===== src/rtl/uart_top.sv =====
// uart_top: full-duplex UART peripheral for a PicoBlaze-style port bus.
// The transmit and receive engines share a bit time (k, in clk cycles), a data
// length (EIGHT) and a parity setup (PEN, OHEL), all supplied at runtime.
//
// Ports:
//   clk       system clock, rising edge
//   rst       asynchronous reset, active low
//   EIGHT     1 = 8 data bits, 0 = 7 data bits
//   PEN       1 = parity bit present
//   OHEL      parity select, 1 = odd, 0 = even
//   RX        serial input, idle high
//   k         bit time in clk cycles (k >= 4)
//   READS     one-hot read strobes: bit0 = RX data, bit1 = status
//   WRITES    one-hot write strobes: bit0 = TX data
//   OUT_PORT  write data from the processor
//   TX        serial output, idle high
//   IN_PORT   read data to the processor (combinational from READS)
//   PED_OUT   one-cycle interrupt pulse when TXRDY or RXRDY rises
module uart_top (
   input  logic        clk,
   input  logic        rst,
   input  logic        EIGHT,
   input  logic        PEN,
   input  logic        OHEL,
   input  logic        RX,
   input  logic [18:0] k,
   input  logic [15:0] READS,
   input  logic [15:0] WRITES,
   input  logic [7:0]  OUT_PORT,
   output logic        TX,
   output logic [7:0]  IN_PORT,
   output logic        PED_OUT
);

   // Strobe bits with no function in this peripheral.
   logic unused_strobes;
   assign unused_strobes = ^{READS[15:2], WRITES[15:1]};

   // ------------------------------------------------------------------
   // Transmitter
   // ------------------------------------------------------------------
   typedef enum logic {TX_IDLE, TX_SHIFT} tx_state_t;

   tx_state_t   tx_state_reg, tx_state_next;
   logic [10:0] tx_shift_reg;
   logic [3:0]  tx_left_reg;
   logic [18:0] tx_cnt_reg;
   logic [10:0] tx_frame;
   logic [7:0]  tx_data;
   logic [3:0]  tx_nbits;
   logic        tx_par;
   logic        tx_bit_done;
   logic        txrdy;

   assign tx_data     = {EIGHT & OUT_PORT[7], OUT_PORT[6:0]};
   assign tx_par      = (^tx_data) ^ OHEL;
   assign tx_nbits    = 4'd9 + {3'b000, EIGHT} + {3'b000, PEN};
   // ">=" keeps a shrinking k from stranding the counter mid-bit.
   assign tx_bit_done = (tx_cnt_reg >= k - 19'd1);

   // Whole frame, LSB first: start, data, optional parity, stop, 1s padding.
   // Configuration is captured here at the write, so the frame in flight
   // cannot be disturbed by later changes to EIGHT/PEN/OHEL.
   genvar gi;
   generate
      for (gi = 0; gi < 11; gi++) begin : g_frame
         if (gi == 0) begin : g_start
            assign tx_frame[gi] = 1'b0;
         end else if (gi <= 7) begin : g_data
            assign tx_frame[gi] = OUT_PORT[gi-1];
         end else if (gi == 8) begin : g_b8
            assign tx_frame[gi] = EIGHT ? OUT_PORT[7] : (PEN ? tx_par : 1'b1);
         end else if (gi == 9) begin : g_b9
            assign tx_frame[gi] = (EIGHT && PEN) ? tx_par : 1'b1;
         end else begin : g_pad
            assign tx_frame[gi] = 1'b1;
         end
      end
   endgenerate

   always_ff @(posedge clk or negedge rst) begin
      if (!rst) tx_state_reg <= TX_IDLE;
      else      tx_state_reg <= tx_state_next;
   end

   always_comb begin
      tx_state_next = tx_state_reg;
      case (tx_state_reg)
         TX_IDLE:  if (WRITES[0]) tx_state_next = TX_SHIFT;
         TX_SHIFT: if (tx_bit_done && tx_left_reg == 4'd1) tx_state_next = TX_IDLE;
         default:  tx_state_next = TX_IDLE;
      endcase
   end

   always_comb begin
      txrdy = (tx_state_reg == TX_IDLE);
   end

   always_ff @(posedge clk or negedge rst) begin
      if (!rst) begin
         tx_shift_reg <= '1;
         tx_left_reg  <= 4'd0;
         tx_cnt_reg   <= 19'd0;
      end else if (tx_state_reg == TX_IDLE) begin
         tx_cnt_reg <= 19'd0;
         if (WRITES[0]) begin
            tx_shift_reg <= tx_frame;
            tx_left_reg  <= tx_nbits;
         end
      end else if (tx_bit_done) begin
         tx_shift_reg <= {1'b1, tx_shift_reg[10:1]};
         tx_left_reg  <= tx_left_reg - 4'd1;
         tx_cnt_reg   <= 19'd0;
      end else begin
         tx_cnt_reg <= tx_cnt_reg + 19'd1;
      end
   end

   assign TX = tx_shift_reg[0];

   // ------------------------------------------------------------------
   // Receiver
   // ------------------------------------------------------------------
   typedef enum logic [1:0] {RX_IDLE, RX_START, RX_DATA, RX_STOP} rx_state_t;

   rx_state_t   rx_state_reg, rx_state_next;
   logic        rx_s1_reg, rx_s2_reg, rx_s3_reg;
   logic [18:0] rx_cnt_reg;
   logic [3:0]  rx_idx_reg;
   logic [8:0]  rx_bits_reg;
   logic        rx_eight_reg, rx_pen_reg, rx_ohel_reg;
   logic [7:0]  rx_data_reg;
   logic        rxrdy_reg, perr_reg, ferr_reg, ovf_reg;
   logic        txrdy_d_reg, rxrdy_d_reg;
   logic        rx_fall, rx_half_hit, rx_bit_done;
   logic [3:0]  rx_last;
   logic        rx_done;
   logic [7:0]  rx_data_new;
   logic        rx_par_bit, rx_perr_new;

   // rx_s3_reg is the previous synchronized value, used only for edge detect.
   assign rx_fall     = rx_s3_reg & ~rx_s2_reg;
   assign rx_half_hit = (rx_cnt_reg >= {1'b0, k[18:1]});
   assign rx_bit_done = (rx_cnt_reg >= k - 19'd1);
   // Index of the last bit collected before the stop bit (data + parity).
   assign rx_last     = 4'd6 + {3'b000, rx_eight_reg} + {3'b000, rx_pen_reg};

   always_ff @(posedge clk or negedge rst) begin
      if (!rst) rx_state_reg <= RX_IDLE;
      else      rx_state_reg <= rx_state_next;
   end

   always_comb begin
      rx_state_next = rx_state_reg;
      case (rx_state_reg)
         RX_IDLE:  if (rx_fall) rx_state_next = RX_START;
         RX_START: if (rx_half_hit) rx_state_next = rx_s2_reg ? RX_IDLE : RX_DATA;
         RX_DATA:  if (rx_bit_done && rx_idx_reg == rx_last) rx_state_next = RX_STOP;
         RX_STOP:  if (rx_bit_done) rx_state_next = RX_IDLE;
         default:  rx_state_next = RX_IDLE;
      endcase
   end

   always_comb begin
      rx_done     = (rx_state_reg == RX_STOP) && rx_bit_done;
      rx_data_new = {rx_eight_reg & rx_bits_reg[7], rx_bits_reg[6:0]};
      rx_par_bit  = rx_eight_reg ? rx_bits_reg[8] : rx_bits_reg[7];
      rx_perr_new = rx_pen_reg && (((^rx_data_new) ^ rx_par_bit) != rx_ohel_reg);
   end

   always_ff @(posedge clk or negedge rst) begin
      if (!rst) begin
         rx_s1_reg    <= 1'b1;
         rx_s2_reg    <= 1'b1;
         rx_s3_reg    <= 1'b1;
         rx_cnt_reg   <= 19'd0;
         rx_idx_reg   <= 4'd0;
         rx_bits_reg  <= 9'd0;
         rx_eight_reg <= 1'b1;
         rx_pen_reg   <= 1'b0;
         rx_ohel_reg  <= 1'b0;
      end else begin
         rx_s1_reg <= RX;
         rx_s2_reg <= rx_s1_reg;
         rx_s3_reg <= rx_s2_reg;
         case (rx_state_reg)
            RX_IDLE: begin
               rx_cnt_reg <= 19'd0;
               rx_idx_reg <= 4'd0;
               if (rx_fall) begin
                  rx_bits_reg  <= 9'd0;
                  rx_eight_reg <= EIGHT;
                  rx_pen_reg   <= PEN;
                  rx_ohel_reg  <= OHEL;
               end
            end
            RX_START: rx_cnt_reg <= rx_half_hit ? 19'd0 : rx_cnt_reg + 19'd1;
            RX_DATA: begin
               if (rx_bit_done) begin
                  rx_bits_reg[rx_idx_reg] <= rx_s2_reg;
                  rx_idx_reg <= rx_idx_reg + 4'd1;
                  rx_cnt_reg <= 19'd0;
               end else begin
                  rx_cnt_reg <= rx_cnt_reg + 19'd1;
               end
            end
            default: rx_cnt_reg <= rx_bit_done ? 19'd0 : rx_cnt_reg + 19'd1;
         endcase
      end
   end

   // Status flags: a completing frame beats a simultaneous data read.
   always_ff @(posedge clk or negedge rst) begin
      if (!rst) begin
         rx_data_reg <= 8'd0;
         rxrdy_reg   <= 1'b0;
         perr_reg    <= 1'b0;
         ferr_reg    <= 1'b0;
         ovf_reg     <= 1'b0;
         txrdy_d_reg <= 1'b1;
         rxrdy_d_reg <= 1'b0;
      end else begin
         txrdy_d_reg <= txrdy;
         rxrdy_d_reg <= rxrdy_reg;
         if (rx_done) begin
            rx_data_reg <= rx_data_new;
            rxrdy_reg   <= 1'b1;
            perr_reg    <= rx_perr_new | (perr_reg & ~READS[0]);
            ferr_reg    <= ~rx_s2_reg  | (ferr_reg & ~READS[0]);
            ovf_reg     <= rxrdy_reg   | (ovf_reg  & ~READS[0]);
         end else if (READS[0]) begin
            rxrdy_reg <= 1'b0;
            perr_reg  <= 1'b0;
            ferr_reg  <= 1'b0;
            ovf_reg   <= 1'b0;
         end
      end
   end

   // ------------------------------------------------------------------
   // Processor interface and interrupt
   // ------------------------------------------------------------------
   always_comb begin
      IN_PORT = 8'h00;
      if (READS[0])      IN_PORT = rx_data_reg;
      else if (READS[1]) IN_PORT = {3'b000, ovf_reg, ferr_reg, perr_reg, txrdy, rxrdy_reg};
   end

   // txrdy_d_reg resets to 1 so leaving reset does not look like a rising edge.
   assign PED_OUT = (txrdy & ~txrdy_d_reg) | (rxrdy_reg & ~rxrdy_d_reg);

endmodule


===== config.mk =====
export PLATFORM = ihp-sg13g2
export DESIGN_NAME = uart_top
export DESIGN_NICKNAME = d
export VERILOG_FILES = /design/src/rtl/uart_top.sv
export SDC_FILE = /design/constraint.sdc
export NUM_CORES = 1
export LEC_CHECK = 0
export BUFFER_PORTS_ARGS = -buffer_cell sg13g2_buf_2
export CORE_ASPECT_RATIO = 1.5
export CORE_MARGIN = 18
export CORE_UTILIZATION = 30
export CTS_BUF_LIST = sg13g2_buf_4 sg13g2_buf_8 sg13g2_buf_16
export DETAILED_ROUTE_END_ITERATION = 12
export PLACE_DENSITY = 0.52
export SYNTH_ARGS = -nofsm -noshare
export SYNTH_HDL_FRONTEND = slang
export SYNTH_SLANG_ARGS = --single-unit

===== constraint.sdc =====
create_clock -name clk -period 2.5 [get_ports clk]
set_input_delay 0.25 -clock clk [delete_from_list [all_inputs] [get_ports clk]]
set_output_delay 0.25 -clock clk [all_outputs]
set_load 0.1 [all_outputs]

==> key figures <==
Run status
  • Status: complete, but fails checks
  • Failing checks: fanout limit

Cells and area
  • Final non-filler cell total: 982
  • # diodes: 0
  • Share of post-route cells with drive strength above 1: 8.04%
  • Area growth syn-to-layout: 10.7%
  • Nets: 1041
  • Final core utilization: 33.9%

Pwr
  • VDD IR-drop max: 0.00782 V
  • Cell leakage power: 1680 nW
  • Combinational share of power: 14.0%
  • Sw Share: 21.4%
  • Power share of the clock group: 34.7%
  • Power Total: 0.00412 W
  • Pint: 0.00323 W
  • PD cells: 308 nW/um2
  • Seq pwr share: 51.4%
  • Sw Pwr: 0.000883 W

Global route
  • Vias in the first global route: 6107
  • Total grt overflow: 0
  • First-pass GRT wire length: 39000 um
  • Largest net degree at the start of global routing: 17
  • Initial antenna violation count: 0
  • Global Route Usage Sum: 5.88%

Detailed routing
  • DR WL/cell: 24.9 um
  • DR vias/cell: 6.28
  • 1st-pass router iterations: 4
  • Initial drt markers: 336
  • Final wirelength: 24500 um
  • DR vias: 6169
  • Final ANT Viol Nets: 0
  • DRC: 0

Critical path
  • Crit-path max FO: 8
  • Critical Path End Type: flip-flop
  • Reg2Reg Setup Slack: 380 ps
  • FF-to-FF path depth: 10
  • Reg2reg end: rx_cnt_reg[18]$_DFF_PN0_
  • Arrival time at the worst endpoint: 2310 ps
  • Kind of critical path: in2reg
  • Crit-path max cell delay: 250 ps
  • Crit start category: input pin
  • Worst path required time: 2680 ps
  • CP cell instances: buf_2, or3_1, buf_1, nor2_1, a221oi_1, nor4_2, and4_1, and2_1, a221oi_1, o21ai_1, buf_2, buf_1, nand3_1, mux2_1
  • CP max-delay cell: or3_1
  • Reg-to-reg startpoint: rx_cnt_reg[0]$_DFF_PN0_

Die
  • Die width: 200 um
  • Tap cells: 0
  • Core area: 39500 um2
  • Height of the die: 282 um
  • # IOs: 75
  • Die area: 56300 um2
  • Initial core utilization: 30.6%
  • Site Rows: 64

STA
  • Final setup viols: 0
  • Setup_tns: 0 ps
  • Relative max-transition margin: 88.2%
  • Fin. max-slew vios: 0
  • Final Hold Fails: 0
  • Fin crit period: 2130 ps
  • Final clock skew: 17.3 ps
  • RSZ-0062 raised after global routing: no
  • Max Clk Rate: 0.470 GHz
  • Worst Tran Pin Value: 297 ps
  • Final period utilization: 85.2%
  • Max-fanout violation count: 1

Clock tree
  • CTS tree: built
  • TritonCTS Buffers: 17
  • Num Clock Sinks: 88
  • CTS max path bufs: 2
  • Clock Root Buffer: buf_8
  • Clock latency at the later pin of the worst-skew pair: 310 ps
  • Htree depth: 4
  • Post_cts resized: 0
  • Post-CTS Setup Inserts: 0
  • CTS Hold Bufs: 0
  • Worst-path clk slew: 30 ps

Synthesis
  • Mean Syn Cell Area: 13.6 um2
  • Synth Warn #: 1
  • Seq/Total Area, Yosys: 35.7%
  • Syn Nets: 955
  • Yosys top cell by area: dfrbpq_1
  • Share of the synthesized area in the top cell type: 35.7%
  • Most common cell in the netlist: nor2_1
  • Synthesized flop and latch total: 88
  • Post-synth top flop: dfrbpq_1
  • Synth unique cells: 31
  • Mapped Area: 12100 um2
  • Area contributors post-synth: dfrbpq_1 (36%), o21ai_1 (6.6%), xnor2_1 (6.4%)
  • Syn Inst Count: 890
  • Synth top cells by count: nor2_1 (92), dfrbpq_1 (88), o21ai_1 (88), nand2_1 (81), inv_1 (72)

Min path
  • Hold Startpoint: RX
  • Hold endpoint: rx_s1_reg$_DFF_PN1_
  • Hold Crit Class: in2reg
  • Worst hold path depth: 2

Placed design
  • GPL Wtd Cong: 0.481
  • Detailed Place HPWL: 19800 um
  • I/O Buffers: 45
  • DP Cell Count: 957

Job
  • Max cap viols: 0
[power groups by stage]
stage                     registers [W]  clock network, W  logic, W
after floorplan                 0.00208                 0  0.000463
after global placement          0.00213                 0  0.000573
after detailed placement        0.00213                 0  0.000579
after CTS                       0.00212           0.00146  0.000582
after global routing            0.00213           0.00154  0.000653
final                           0.00212           0.00143  0.000576
[worst max-delay path: cells and delay by family]
kind            cells  cell delay (ps)
simple gates        6             1010
mux                 1              160
compound gates      3              350
buf+inv             4              540
[per-layer routing]
metal / GRT usage (%) / wire length (um)
Metal5: 0 / 0
Metal4: 0.206 / 823
Metal3: 7.84 / 9160
Metal2: 16.3 / 14500
[layout by cell type (no fill, tap or decap), types with 23 or more instances in the layout]
cell       n
dfrbpq_1  88
inv_1     80
xnor2_1   53
nand2b_1  25
and2_1    35
buf_1     90
a221oi_1  33
nand3_1   38
nand2_1   81
mux2_1    23
nor3_1    23
a21oi_1   29
buf_2     53
nor2_1    92
o21ai_1   88
[per-stage QoR]
stage	area, um2	setup WS [ps]	hold slack, ps
after floorplan	12100	211	184
after global routing	13400	166	42.8
after global placement	12600	85.5	186
after detailed placement	12600	73.9	184
after CTS	13400	364	39.7
final	13400	371	62.9
[logic make-up after synthesis]
| group | Yosys count | share of synthesized area (%) |
|---|---|---|
| xor+xnor | 56 | 6.73 |
| mux | 23 | 3.46 |
| simple gates | 390 | 29.3 |
| flops | 88 | 35.7 |
| compound gates | 183 | 16.0 |
| buf+inv | 150 | 8.87 |
[worst max path at each step]
stage               depth (start not counted)  slack, ps                    start                         end
finish                                     14        370                     k[4]  rx_bits_reg[7]$_DFFE_PN0P_
global route                               10        170  rx_cnt_reg[0]$_DFF_PN0_    rx_cnt_reg[18]$_DFF_PN0_
CTS                                        10        360  rx_cnt_reg[0]$_DFF_PN0_    rx_cnt_reg[18]$_DFF_PN0_
detailed placement                         15         70                     k[1]  rx_bits_reg[7]$_DFFE_PN0P_
global placement                           15         90                     k[1]  rx_bits_reg[7]$_DFFE_PN0P_
floorplan                                  15        210                     k[1]  rx_data_reg[3]$_DFFE_PN0P_
[area by class of cell]
class                           count  area, um2
Clock buffer                       17        749
Clock inverter                      8       43.5
Fill cell                        2645      26100
Inverter                           72        392
Multi-Input combinational cell    652       6690
Sequential cell                    88       4310
Timing Repair Buffer              145       1180
Note: power is estimated with default switching activity, not from simulation.
